### src/rtl/serial_full_subtractor.sv
// Bit-serial unsigned subtractor: one full-subtractor cell plus a registered borrow,
// processing one operand bit per clock, LSB first.
module serial_full_subtractor #(
  parameter int WIDTH = 8
) (
  input  logic             clk,
  input  logic             rst_n,
  input  logic             start,
  input  logic [WIDTH-1:0] a,
  input  logic [WIDTH-1:0] b,
  output logic             busy,
  output logic             done,
  output logic [WIDTH-1:0] diff,
  output logic             bout
);

  localparam int CW = (WIDTH > 1) ? $clog2(WIDTH) : 1;
  localparam logic [CW-1:0] LAST = CW'(WIDTH - 1);

  typedef enum logic [1:0] {S_IDLE, S_RUN, S_DONE} state_t;

  state_t           r_state;
  logic [WIDTH-1:0] r_sa;
  logic [WIDTH-1:0] r_sb;
  logic [WIDTH-1:0] r_diff;
  logic             r_br;
  logic [CW-1:0]    r_cnt;
  logic             r_bout;
  logic             r_busy;
  logic             r_done;

  logic w_d;
  logic w_br_next;

  assign w_d       = r_sa[0] ^ r_sb[0] ^ r_br;
  assign w_br_next = (~r_sa[0] & r_sb[0]) | (~(r_sa[0] ^ r_sb[0]) & r_br);

  // busy/done are registered alongside the state so they never glitch
  always_ff @(posedge clk or negedge rst_n) begin
    if (!rst_n) begin
      r_state <= S_IDLE;
      r_sa    <= '0;
      r_sb    <= '0;
      r_diff  <= '0;
      r_br    <= 1'b0;
      r_cnt   <= '0;
      r_bout  <= 1'b0;
      r_busy  <= 1'b0;
      r_done  <= 1'b0;
    end else begin
      case (r_state)
        S_IDLE: begin
          r_done <= 1'b0;
          if (start) begin
            r_sa    <= a;
            r_sb    <= b;
            r_br    <= 1'b0;
            r_cnt   <= '0;
            r_busy  <= 1'b1;
            r_state <= S_RUN;
          end
        end
        S_RUN: begin
          r_diff <= {w_d, r_diff[WIDTH-1:1]};
          r_br   <= w_br_next;
          r_sa   <= {1'b0, r_sa[WIDTH-1:1]};
          r_sb   <= {1'b0, r_sb[WIDTH-1:1]};
          if (r_cnt == LAST) begin
            r_bout  <= w_br_next;
            r_busy  <= 1'b0;
            r_done  <= 1'b1;
            r_state <= S_DONE;
          end else begin
            r_cnt <= r_cnt + CW'(1);
          end
        end
        S_DONE: begin
          r_done  <= 1'b0;
          r_state <= S_IDLE;
        end
        default: begin
          r_busy  <= 1'b0;
          r_done  <= 1'b0;
          r_state <= S_IDLE;
        end
      endcase
    end
  end

  assign busy = r_busy;
  assign done = r_done;
  assign diff = r_diff;
  assign bout = r_bout;

endmodule

### config.mk
export PLATFORM = ihp-sg13g2
export DESIGN_NAME = serial_full_subtractor
export DESIGN_NICKNAME = d
export VERILOG_FILES = /design/src/rtl/serial_full_subtractor.sv
export SDC_FILE = /design/constraint.sdc
export NUM_CORES = 1
export LEC_CHECK = 0
export BUFFER_PORTS_ARGS = -buffer_cell sg13g2_buf_2
export CAP_MARGIN = 5
export CORE_MARGIN = 20
export CORE_UTILIZATION = 45
export DETAILED_ROUTE_END_ITERATION = 16
export PLACE_DENSITY = 0.71
export SYNTH_ARGS = -nofsm -noshare
export SYNTH_HDL_FRONTEND = slang
export SYNTH_SLANG_ARGS = --single-unit
### constraint.sdc
create_clock -name clk -period 0.8 [get_ports clk]
set_input_delay 0.12 -clock clk [delete_from_list [all_inputs] [get_ports clk]]
set_output_delay 0.12 -clock clk [all_outputs]
set_load 0.02 [all_outputs]
==> tab_implementation.tex, run 1 <==
\begin{tabular}{lr}
\hline
Metric & Value \\
\hline
\multicolumn{2}{l}{\textbf{Outcome}} \\
\quad Run status & complete, but fails checks \\
\quad Violations in the final reports & negative setup slack \\
\multicolumn{2}{l}{\textbf{Route}} \\
\quad Drt total wl & 4.68 mm \\
\quad Via Count & 1030 \\
\quad Count of unresolved DRC violations after routing & 0 \\
\quad Count of antenna-violating nets left after detailed routing & 0 \\
\quad Average detailed-routed wire length per instance & 25.4 µm \\
\quad Number of DRC markers after the initial detailed-route iteration & 46 \\
\quad Number of vias per cell & 5.60 \\
\quad Number of iterations in the first detailed-routing pass & 4 \\
\multicolumn{2}{l}{\textbf{STA}} \\
\quad Count of endpoints failing hold in the final timing report & 0 \\
\quad Worst-Margin Slew & 167 ps \\
\quad Max-slew violations & 0 \\
\quad Pins over their fanout limit & 0 \\
\quad Worst setup slack after layout & -20.7 ps \\
\quad Final Skew & 5.22 ps \\
\quad Headroom to the max-slew limit & 93.3\% \\
\quad Unrepaired setup endpoints after global routing & true \\
\quad Fin crit share & 103\% \\
\quad Min Clock Period, post-route & 821 ps \\
\quad Achievable clock frequency & 1220 MHz \\
\quad Final setup violation count & 12 \\
\quad Setup TNS & -148 ps \\
\multicolumn{2}{l}{\textbf{Min path}} \\
\quad Startpoint of the most critical hold path & b[7] \\
\quad Cell count of the worst hold path & 4 \\
\quad Hold EP & r\_sb[7] \\
\quad Tightest Hold Check Type & primary input to flop \\
\multicolumn{2}{l}{\textbf{Logic synthesis}} \\
\quad Share of the synthesized area in the top cell type & 57.6\% \\
\quad Syn Std Cell Area & 2810 µm² \\
\quad Number of warning messages in the yosys log & 1 \\
\quad Avg Inst Size Synth & 24.0 µm² \\
\quad Syn Nets & 136 \\
\quad Most area-hungry cell type in the Yosys netlist & sg13g2\_dfrbpq\_1 \\
\quad Flip-flop and latch count after synthesis & 33 \\
\quad Sequential share of the synthesized area & 57.6\% \\
\quad Number of distinct library cells after synthesis & 21 \\
\quad Synthesized netlist cell count & 117 \\
\quad Leading post-synthesis cells by cell area & sg13g2\_dfrbpq\_1 58\%, sg13g2\_mux2\_1 18\%, sg13g2\_mux2\_2 5.7\% \\
\multicolumn{2}{l}{\textbf{Die}} \\
\quad Y dimension of the die & 119 µm \\
\quad Tap Count & 0 \\
\quad Core Footprint & 5950 µm² \\
\quad Top-level I/O count & 30 \\
\quad Initial core utilization & 47.2\% \\
\quad FP Rows & 20 \\
\quad Die width & 119 µm \\
\quad Full die area & 14200 µm² \\
\multicolumn{2}{l}{\textbf{Finish}} \\
\quad \# diodes & 0 \\
\quad Share of post-route cells with drive strength above 1 & 35.9\% \\
\quad Final instance area & 3430 µm² \\
\quad Number of filler instances in the final layout & 326 \\
\quad FF/Latch Area & 1620 µm² \\
\quad Nets@finish & 198 \\
\quad Area growth from synthesis to layout & 22.0\% \\
\quad Area of the multi-input gates & 1040 µm² \\
\multicolumn{2}{l}{\textbf{Placed design}} \\
\quad Pre-CTS setup slack & -24.2 ps \\
\quad Area of placed instances & 3200 µm² \\
\quad Final weighted congestion in routability-driven placement & 0.508 \\
\quad Post-detailed-placement half-perimeter wirelength & 3.59 mm \\
\quad Port Buffers & 29 \\
\multicolumn{2}{l}{\textbf{GRT}} \\
\quad First-pass GRT wire length & 7.42 mm \\
\quad Via count of the first global-routing pass & 1109 \\
\quad Maximum number of pins on one net before global-route repair & 9 \\
\quad Initial antenna violation count & 0 \\
\quad Remaining global-route overflow & 0 \\
\quad Total global-route track usage & 5.00\% \\
\multicolumn{2}{l}{\textbf{Worst setup path}} \\
\quad Reg-to-Reg End & r\_sb[5] \\
\quad Startpoint kind of the worst setup timing path & flop \\
\quad Worst path arrival time & 930 ps \\
\quad Crit path capture type & flop \\
\quad Worst flop-to-flop path startpoint & r\_state[1] \\
\quad Critical path start-end classification & flop to flop \\
\quad Crit path required time & 910 ps \\
\quad Worst Reg2Reg Path Length in Cells & 4 \\
\quad Reg-to-reg setup timing slack & -20 ps \\
\quad Maximum fanout count along the critical path & 7 \\
\multicolumn{2}{l}{\textbf{Clocking}} \\
\quad Total clock buffers created by CTS & 9 \\
\quad CTS tree & built \\
\quad Clk sinks & 33 \\
\quad Clock-pin slew reported for the worst setup and hold paths after clock tree synthesis & 40 ps \\
\quad Worst-skew pair later-pin latency & 230 ps \\
\quad Max clock buf depth & 2 \\
\quad Number of levels in the clock H-tree & 3 \\
\quad Clock Tree Root & sg13g2\_buf\_4 \\
\quad Post-CTS Hold Fix Bufs & 0 \\
\multicolumn{2}{l}{\textbf{Power and ir drop}} \\
\quad VDD IR-drop max & 17.2 mV \\
\quad Leakage dissipation & 180 nW \\
\quad Power per unit of standard cell area & 2100 nW/µm² \\
\quad Final total power & 0.00719 W \\
\multicolumn{2}{l}{\textbf{Run}} \\
\quad Total of max-cap violations & 0 \\
\hline
\end{tabular}
## cell families after synthesis
family | count (synthesis) | synth area share, %
buf+inv | 11 | 6.14
compound gates | 15 | 5.30
simple gates | 20 | 6.20
mux | 36 | 23.8
flops | 33 | 57.6
xor+xnor | 2 | 1.03
## cell type report
cell class,count,area share (%)
multi-input combinational,73,30.2
clock inverter,7,1.11
inverter,6,1.01
sequential,33,47.3
timing repair buffer,56,16.5
clock buffer,9,3.81
## per-stage QoR
step	utilization (%)	hold slack, ps	std cells
6_report	57.6	118	184
5_1_grt	57.6	112	184
4_1_cts	56.8	112	181
3_5_place_dp	53.7	284	164
3_3_place_gp	53.7	278	164
2_1_floorplan	-	217	117
## power breakdown
group	total [W]	internal, W	switching [W]
Sequential	0.00365	0.00335	0.000304
Combinational	0.00269	0.00166	0.00103
Clock	0.000855	0.000438	0.000417
## metal layers
layer	wire length [µm]	part of all wire, %	track usage, %
Metal2	2670	57	13.9
Metal3	1950	42	7.06
Metal4	59	1.3	0
Metal5	0	0	0
## cell usage after synthesis (all sizes together)
| cell | count |
|---|---|
| a21o | 3 |
| nand3 | 2 |
| dfrbpq | 33 |
| inv | 6 |
| a21oi | 7 |
| nor3 | 3 |
| nand2b | 3 |
| nor2 | 4 |
| nand2 | 5 |
| xor2 | 1 |
| xnor2 | 1 |
| a22oi | 1 |
| o21ai | 4 |
| nor2b | 2 |
| or2 | 1 |
| mux2 | 36 |
| buf | 5 |
## registers in the layout (all words and copies together) (netlist names)
name and cells:
r_sb 8, r_state 2, r_br 1, bout 1, r_sa 8, diff 8, busy 1, r_cnt 3
done 1
## worst max-delay path by stage
stage	from	end	cells after the start	slack, ps
after floorplan	r_state[1]	r_sb[0]	5	-20
after global placement	r_state[1]	r_sb[4]	4	-6
after detailed placement	r_state[1]	r_sb[5]	4	-20
after CTS	r_state[1]	r_sb[5]	4	-20
after global routing	r_state[1]	r_sb[1]	4	-50
final	r_state[1]	r_sb[5]	4	-20
## critical path, cell delays in order, from the launching register on
cell and delay, ps:
sg13g2_dfrbpq_2 180, sg13g2_nand2b_2 150, sg13g2_buf_8 120, sg13g2_mux2_2 140
sg13g2_mux2_1 110
## placed cells by master (no fill, tap or decap), types with 4 or more instances in the layout
cell type,count
sg13g2_a21oi_1,6
sg13g2_buf_1,16
sg13g2_buf_2,34
sg13g2_buf_4,9
sg13g2_buf_8,6
sg13g2_dfrbpq_1,30
sg13g2_inv_1,12
sg13g2_mux2_1,28
sg13g2_mux2_2,8
sg13g2_nand2_1,4
sg13g2_o21ai_1,4
## timing repair
action	CTS	global route
gates cloned	0	0
pin swaps	0	1
setup buffers	1	3
setup endpoints to repair	19	27
gates resized for setup	1	6
No activity file was read; power rests on OpenSTA's default activity.
==> inputs of run 2 (changes only) <==
Settings changed: CORE_MARGIN 20 to 18, CORE_UTILIZATION 45 to 30, PLACE_DENSITY 0.71 to unset, SETUP_SLACK_MARGIN set to 0.3.
==> run 2 against run 1 <==
Compared with the run above: the flow still finishes with violations (negative setup slack); sequential cell count unchanged; power is 7.7% higher; combinational power rose by 17%; sequential power grew 2%; clock skew down 3.7 ps; cell area increased by 7.3%; via count decreased by 1.2%; sequential share of layout area decreased by 2.6 points; critical path type unchanged.
==> tab_implementation.tex, run 2 (synthesized netlist as in run 1, its figures left out) <==
\begin{tabular}{lr}
\hline
Metric & Value \\
\hline
\multicolumn{2}{l}{\textbf{Outcome}} \\
\quad Run status & complete, but fails checks \\
\quad Violations in the final reports & negative setup slack \\
\multicolumn{2}{l}{\textbf{Clocking}} \\
\quad Clk sinks & 33 (unchanged) \\
\quad Number of levels in the clock H-tree & 3 (unchanged) \\
\quad CTS tree & built \\
\quad Post-CTS Hold Fix Bufs & 0 (unchanged) \\
\quad Worst-skew pair later-pin latency & 220 ps (about the same) \\
\quad Clock Tree Root & sg13g2\_buf\_4 \\
\quad Total clock buffers created by CTS & 9 (unchanged) \\
\quad Clock-pin slew reported for the worst setup and hold paths after clock tree synthesis & 40 ps (about the same) \\
\quad Max clock buf depth & 2 (unchanged) \\
\multicolumn{2}{l}{\textbf{Worst setup path}} \\
\quad Crit path capture type & flop \\
\quad Maximum fanout count along the critical path & 6 (-1) \\
\quad Crit path largest cell delay & 190 ps (about the same) \\
\quad Critical path start-end classification & flop to flop \\
\quad List of cells traversed by the critical path & nand2b\_2 > buf\_8 > mux2\_2 > mux2\_1 \\
\quad Worst Reg2Reg Path Length in Cells & 4 (unchanged) \\
\quad Crit path required time & 910 ps (about the same) \\
\quad Worst path arrival time & 930 ps (about the same) \\
\quad Cell with the largest stage delay on the worst path & sg13g2\_dfrbpq\_2 \\
\quad Startpoint kind of the worst setup timing path & flop \\
\multicolumn{2}{l}{\textbf{Placed design}} \\
\quad Port Buffers & 29 (unchanged) \\
\quad Final weighted congestion in routability-driven placement & 0.463 (-8.9\%) \\
\quad Post-detailed-placement half-perimeter wirelength & 3.41 mm (-5.0\%) \\
\quad Pre-CTS setup slack & -7.48 ps (+16.8 ps) \\
\multicolumn{2}{l}{\textbf{Finish}} \\
\quad Top library cells by usage in the layout, fill and taps aside & 28 x sg13g2\_mux2\_1, 25 x sg13g2\_buf\_2, 18 x sg13g2\_buf\_8, 18 x sg13g2\_buf\_1, 17 x sg13g2\_dfrbpq\_1 \\
\quad Nets@finish & 204 (+3.0\%) \\
\quad Most common library cell in the layout ignoring fill and taps & sg13g2\_mux2\_1 \\
\quad Utilization after layout & 40.3\% (-17 points) \\
\quad \# diodes & 0 (unchanged) \\
\quad Share of post-route cells with drive strength above 1 & 43.7\% (+7.8 points) \\
\quad Area growth from synthesis to layout & 30.9\% \\
\quad Number of filler instances in the final layout & 554 (+70\%) \\
\multicolumn{2}{l}{\textbf{Die}} \\
\quad FP Rows & 25 (+25\%) \\
\quad Tap Count & 0 (unchanged) \\
\quad Full die area & 17600 µm² (+24\%) \\
\quad Core Footprint & 9120 µm² (+53\%) \\
\quad Initial core utilization & 30.8\% (-16 points) \\
\quad Die width & 133 µm (+12\%) \\
\quad Y dimension of the die & 133 µm (+12\%) \\
\quad Top-level I/O count & 30 (unchanged) \\
\multicolumn{2}{l}{\textbf{Min path}} \\
\quad Cell count of the worst hold path & 3 (-1) \\
\quad Tightest Hold Check Type & primary input to flop \\
\multicolumn{2}{l}{\textbf{Route}} \\
\quad Number of vias per cell & 5.36 (-4.3\%) \\
\quad Average detailed-routed wire length per instance & 24.2 µm (-4.9\%) \\
\quad Number of DRC markers after the initial detailed-route iteration & 55 (+20\%) \\
\quad Via Count & 1018 (-1.2\%) \\
\quad Count of antenna-violating nets left after detailed routing & 0 (unchanged) \\
\quad Drt total wl & 4.59 mm (-1.8\%) \\
\quad Count of unresolved DRC violations after routing & 0 (unchanged) \\
\quad Number of iterations in the first detailed-routing pass & 4 (unchanged) \\
\multicolumn{2}{l}{\textbf{STA}} \\
\quad Unrepaired setup endpoints after global routing & true \\
\quad Worst slack on hold paths & 114 ps (-4.07 ps) \\
\quad Headroom to the max-slew limit & 91.6\% (-1.8 points) \\
\quad Min Clock Period, post-route & 820 ps (-0.784 ps) \\
\quad Pins over their fanout limit & 0 (unchanged) \\
\quad Final Skew & 1.52 ps (-3.70 ps) \\
\quad Count of endpoints failing hold in the final timing report & 0 (unchanged) \\
\quad Max-slew violations & 0 (unchanged) \\
\quad Achievable clock frequency & 1220 MHz (about the same) \\
\quad Fin crit share & 102\% (about the same) \\
\quad Worst-Margin Slew & 211 ps (+44.1 ps) \\
\quad Worst setup slack after layout & -19.9 ps (+0.784 ps) \\
\quad Final setup violation count & 10 (-2) \\
\multicolumn{2}{l}{\textbf{GRT}} \\
\quad Maximum number of pins on one net before global-route repair & 9 (unchanged) \\
\quad Via count of the first global-routing pass & 1195 (+7.8\%) \\
\quad Remaining global-route overflow & 0 (unchanged) \\
\quad First-pass GRT wire length & 7.37 mm (-0.69\%) \\
\quad Total global-route track usage & 3.89\% (-1.1 points) \\
\quad Initial antenna violation count & 0 (unchanged) \\
\multicolumn{2}{l}{\textbf{Run}} \\
\quad Total of max-cap violations & 0 (unchanged) \\
\multicolumn{2}{l}{\textbf{Power and ir drop}} \\
\quad Clock share of power & 11.0\% (-0.9 points) \\
\quad Reported net switching power & 0.00178 W (+1.6\%) \\
\quad Leakage dissipation & 369 nW (+110\%) \\
\quad Part of the total power dissipated in sequential elements & 48.3\% (-2.5 points) \\
\quad Internal Power & 0.00596 W (+9.6\%) \\
\quad Part of the total power dissipated in combinational logic & 40.7\% (+3.3 points) \\
\quad Switching power as a share of total power & 23.0\% (-1.4 points) \\
\quad Power per unit of standard cell area & 2110 nW/µm² (+0.33\%) \\
\quad VDD IR-drop max & 20.8 mV (+21\%) \\
\hline
\end{tabular}
## run 2: cell count changes in the layout (fill, tap and decap cells not counted), sizes merged
cell,change
buf,+6
## run 2: cell type report
class	count	area, µm²	area share (%)
sequential	33	1650	44.7
timing repair buffer	62	797	21.7
multi-input combinational	73	1030	28.1
clock buffer	9	131	3.55
clock inverter	7	38.1	1.04
inverter	6	34.5	0.937
## run 2: through the flow
stage	instances	cell area (µm²)	total power (W)	TNS, ps
5_1_grt	190	3680	0.00817	-968
3_5_place_dp	162	3200	0.00625	-26.0
4_1_cts	190	3660	0.00778	-230
6_report	190	3680	0.00775	-97.7
2_1_floorplan	117	2840	0.00569	-102
3_3_place_gp	162	3200	0.00620	-12.3
## run 2: path summary, 6_finish.rpt
path	from	end	slack [ps]
hold reg to reg	r_sa[7]	r_sa[7]	310
hold / removal	a[7]	r_sa[7]	110
max in group asynchronous	rst_n	diff[6]	380
min in group asynchronous	rst_n	r_sb[4]	140
setup / recovery	r_state[1]	r_sb[2]	-20
setup reg to reg	r_state[1]	r_sb[2]	-20
## run 2: repair_timing
action                                 CTS  global route
setup endpoints to repair               44            44
endpoints found under the hold margin    0             0
pin swaps                                1             2
setup buffers                           12             0
gates resized for setup                 25             7
## run 2: power groups by stage
stage          sequential, W  clock (W)  combinational, W
4_1_cts              0.00374   0.000878           0.00316
5_1_grt              0.00380   0.000952           0.00342
6_report             0.00374   0.000850           0.00316
2_1_floorplan        0.00378          0           0.00191
3_5_place_dp         0.00371          0           0.00254
3_3_place_gp         0.00370          0           0.00251
## run 2: per-layer routing
metal | share of wire, % | vias to the layer above | GRT usage [%] | routed length (µm)
Metal1 | - | 577 | - | -
Metal2 | 51 | 441 | 8.92 | 2350
Metal3 | 49 | 0 | 6.86 | 2250
Metal4 | 0 | 0 | 0 | 0
Metal5 | 0 | - | 0 | 0
## run 2: worst max-delay path, delay by kind of cell (launching register included)
| kind | cells | cell delay, ps |
|---|---|---|
| buffers and inverters | 1 | 120 |
| flip-flops | 1 | 190 |
| multiplexers | 2 | 250 |
| AND/OR/NAND/NOR | 1 | 150 |
==> inputs of run 3 (changes only) <==
Settings changed: ABC_AREA set to 1.
==> run 3 against run 2 <==
Compared with the run above: the run now ends clean; global-route usage is 0.49 points higher; clock-buffer cell count is the same; clock skew rose by 3.7 ps; area after synthesis shrank 4.7%; cell area rose by 4.9%; register-to-register slack gained 30 ps; fmax grew 3.5%; largest cell class unchanged.
==> tab_implementation.tex, run 3 <==
\begin{tabular}{lr}
\hline
Metric & Value \\
\hline
\multicolumn{2}{l}{\textbf{Outcome}} \\
\quad Run status & finished, final reports clean \\
\multicolumn{2}{l}{\textbf{Die}} \\
\quad FP Rows & 24 (-4.0\%) \\
\quad Tap Count & 0 (unchanged) \\
\quad Top-level I/O count & 30 (unchanged) \\
\quad Initial core utilization & 31.4\% (+0.57 points) \\
\quad Y dimension of the die & 130 µm (-1.7\%) \\
\quad Full die area & 17000 µm² (-3.4\%) \\
\quad Core Footprint & 8530 µm² (-6.4\%) \\
\quad Die width & 130 µm (-1.7\%) \\
\multicolumn{2}{l}{\textbf{Run}} \\
\quad Total of max-cap violations & 0 (unchanged) \\
\multicolumn{2}{l}{\textbf{Clocking}} \\
\quad Total clock buffers created by CTS & 9 (unchanged) \\
\quad Worst-skew pair later-pin latency & 220 ps (about the same) \\
\quad Max clock buf depth & 2 (unchanged) \\
\quad Clock Tree Root & sg13g2\_buf\_4 \\
\quad Clk sinks & 33 (unchanged) \\
\quad Number of levels in the clock H-tree & 3 (unchanged) \\
\quad CTS tree & built \\
\quad Clock-pin slew reported for the worst setup and hold paths after clock tree synthesis & 40 ps (about the same) \\
\quad Post-CTS Hold Fix Bufs & 0 (unchanged) \\
\multicolumn{2}{l}{\textbf{Logic synthesis}} \\
\quad Number of warning messages in the yosys log & 1 (unchanged) \\
\quad Synthesized netlist cell count & 163 (+39\%) \\
\quad Share of the synthesized area in the top cell type & 60.4\% (+2.8 points) \\
\quad Syn Std Cell Area & 2680 µm² (-4.7\%) \\
\quad Leading post-synthesis cells by cell area & sg13g2\_dfrbpq\_1 60\%, sg13g2\_nand2\_1 11\%, sg13g2\_o21ai\_1 7.1\% \\
\quad Syn Nets & 182 (+34\%) \\
\quad Sequential share of the synthesized area & 60.4\% (+2.8 points) \\
\quad Most area-hungry cell type in the Yosys netlist & sg13g2\_dfrbpq\_1 \\
\quad Library cell with the highest instance count after synthesis & sg13g2\_nand2\_1 \\
\quad Flip-flop and latch count after synthesis & 33 (unchanged) \\
\quad Most instantiated cells after synthesis & 39 x sg13g2\_nand2\_1, 33 x sg13g2\_dfrbpq\_1, 21 x sg13g2\_o21ai\_1 \\
\quad Number of distinct library cells after synthesis & 16 (-24\%) \\
\quad Top FF cell, synth & sg13g2\_dfrbpq\_1 \\
\quad Avg Inst Size Synth & 16.4 µm² (-32\%) \\
\multicolumn{2}{l}{\textbf{GRT}} \\
\quad Maximum number of pins on one net before global-route repair & 9 (unchanged) \\
\quad Total global-route track usage & 4.38\% (+0.49 points) \\
\quad Initial antenna violation count & 0 (unchanged) \\
\quad First-pass GRT wire length & 8.09 mm (+9.8\%) \\
\quad Via count of the first global-routing pass & 1348 (+13\%) \\
\quad Remaining global-route overflow & 0 (unchanged) \\
\multicolumn{2}{l}{\textbf{Power and ir drop}} \\
\quad Leakage dissipation & 319 nW (-14\%) \\
\quad VDD IR-drop max & 9.41 mV (-55\%) \\
\quad Power per unit of standard cell area & 2020 nW/µm² (-4.3\%) \\
\quad Final total power & 0.00778 W (+0.42\%) \\
\multicolumn{2}{l}{\textbf{Worst setup path}} \\
\quad Worst Reg2Reg Path Length in Cells & 6 (+2) \\
\quad Startpoint kind of the worst setup timing path & flop \\
\quad Worst path arrival time & 900 ps (-30 ps) \\
\quad Reg-to-Reg End & r\_sa[4] \\
\quad Worst flop-to-flop path startpoint & r\_state[1] \\
\quad Reg-to-reg setup timing slack & 7 ps (+30 ps) \\
\quad Maximum fanout count along the critical path & 7 (+1) \\
\quad Crit path required time & 900 ps (about the same) \\
\quad Critical path capture point & r\_sa[4] \\
\quad Critical path origin & r\_state[1] \\
\quad Critical path start-end classification & flop to flop \\
\quad Crit path capture type & flop \\
\multicolumn{2}{l}{\textbf{Placed design}} \\
\quad Port Buffers & 29 (unchanged) \\
\quad Post-detailed-placement half-perimeter wirelength & 3.61 mm (+5.8\%) \\
\quad Area of placed instances & 3230 µm² (+1.1\%) \\
\quad Final weighted congestion in routability-driven placement & 0.493 (+6.4\%) \\
\quad Number of placed cells counting well taps & 208 (+28\%) \\
\multicolumn{2}{l}{\textbf{Route}} \\
\quad Metal3 routed WL & 2.33 mm (+3.8\%) \\
\quad Count of antenna-violating nets left after detailed routing & 0 (unchanged) \\
\quad Drt total wl & 5.10 mm (+11\%) \\
\quad Via Count & 1243 (+22\%) \\
\quad Number of DRC markers after the initial detailed-route iteration & 35 (-36\%) \\
\quad Number of iterations in the first detailed-routing pass & 4 (unchanged) \\
\quad DRT Metal2 WL & 2.69 mm (+15\%) \\
\quad Average detailed-routed wire length per instance & 21.0 µm (-13\%) \\
\quad Routed wl Metal4 & 75 µm (+75 µm) \\
\quad Count of unresolved DRC violations after routing & 0 (unchanged) \\
\quad Number of vias per cell & 5.12 (-4.5\%) \\
\multicolumn{2}{l}{\textbf{STA}} \\
\quad Worst-Margin Slew & 200 ps (-11.2 ps) \\
\quad Final Skew & 5.21 ps (+3.68 ps) \\
\quad Max-slew violations & 0 (unchanged) \\
\quad Unrepaired setup endpoints after global routing & true \\
\quad Final setup violation count & 0 (-10) \\
\quad Headroom to the max-slew limit & 92.0\% (+0.45 points) \\
\quad Count of endpoints failing hold in the final timing report & 0 (unchanged) \\
\quad Pins over their fanout limit & 0 (unchanged) \\
\quad Fin crit share & 99.1\% (-3.4 points) \\
\quad Achievable clock frequency & 1260 MHz (+3.5\%) \\
\quad Min Clock Period, post-route & 793 ps (-27.4 ps) \\
\quad Setup TNS & 0 ps (+97.7 ps) \\
\multicolumn{2}{l}{\textbf{Min path}} \\
\quad Tightest Hold Check Type & primary input to flop \\
\quad Startpoint of the most critical hold path & b[7] \\
\multicolumn{2}{l}{\textbf{Finish}} \\
\quad Most common library cell in the layout ignoring fill and taps & sg13g2\_nand2\_1 \\
\quad Share of post-route cells with drive strength above 1 & 43.6\% (-0.063 points) \\
\quad Nets@finish & 257 (+26\%) \\
\quad Final non-filler cell total & 243 (+28\%) \\
\quad \# diodes & 0 (unchanged) \\
\quad Top library cells by usage in the layout, fill and taps aside & 29 x sg13g2\_nand2\_1, 24 x sg13g2\_buf\_2, 23 x sg13g2\_buf\_1 \\
\quad Utilization after layout & 45.2\% (+4.9 points) \\
\quad Final instance area & 3860 µm² (+4.9\%) \\
\quad Area growth from synthesis to layout & 44.0\% \\
\hline
\end{tabular}
==> run 3: changes by cell type after synthesis, sizes merged, moves of 2 or more <==
cell    before  now
a21o         3    0
a21oi        7   20
inv          6   13
mux2        36    1
nand2        5   42
nand2b       3    1
nand3        2    6
nor2         4   20
nor2b        2    0
nor3         3    0
o21ai        4   21
==> run 3: cells by family (layout without fill, tap and decap cells) <==
logic type      count (synthesis)  count (layout)  share of synthesized area [%]
compound gates                 41              41                           13.9
mux                             1               1                          0.678
buf+inv                        19              99                           5.35
simple gates                   69              69                           19.7
flops                          33              33                           60.4
==> run 3: how the worst min path moves through the flow <==
stage	end	slack, ps	cells after the start
2_1_floorplan	bout	220	0
3_3_place_gp	busy	270	2
3_5_place_dp	busy	280	2
4_1_cts	r_sb[7]	50	3
5_1_grt	r_sb[7]	50	3
6_report	r_sb[7]	60	3
==> run 3: per-stage QoR <==
stage,worst slack (ps),hold slack (ps)
after floorplan,100,217
after global routing,-44.8,46.0
after detailed placement,10.6,281
final,7.43,59.8
after CTS,4.00,45.1
after global placement,-0.316,275
==> run 3: worst max-delay path, stage by stage (launching register included) <==
cell	delay (ps)
sg13g2_dfrbpq_1	180
sg13g2_inv_2	40
sg13g2_nand2_2	100
sg13g2_buf_8	110
sg13g2_buf_16	70
sg13g2_o21ai_1	90
sg13g2_a21oi_1	80
==> run 3: area by class of cell <==
| class | count | area (µm²) |
|---|---|---|
| multi-input combinational | 111 | 1030 |
| fill | 529 | 4680 |
| clock buffer | 9 | 131 |
| timing repair buffer | 70 | 940 |
| inverter | 13 | 79.8 |
| clock inverter | 7 | 38.1 |
| sequential | 33 | 1640 |
==> run 3: layer usage <==
metal / global-route usage [%] / vias to the layer above / share of wire [%]
Metal5: 0 / - / 0
Metal4: 0 / 0 / 1.5
Metal3: 7.41 / 9 / 46
Metal1: - / 711 / -
Metal2: 10.5 / 523 / 53
==> run 3: where the power goes <==
part,internal (W),switching [W]
logic,0.00171,0.00145
registers,0.00344,0.000341
clock network,0.000437,0.000406
==> run 3: what timing repair did <==
| item | CTS | global route |
|---|---|---|
| resized for setup | 42 | 8 |
| endpoints found under the setup margin | 44 | 44 |
| gates cloned | 0 | 0 |
| pin swaps | 3 | 1 |
| setup buffers | 14 | 5 |
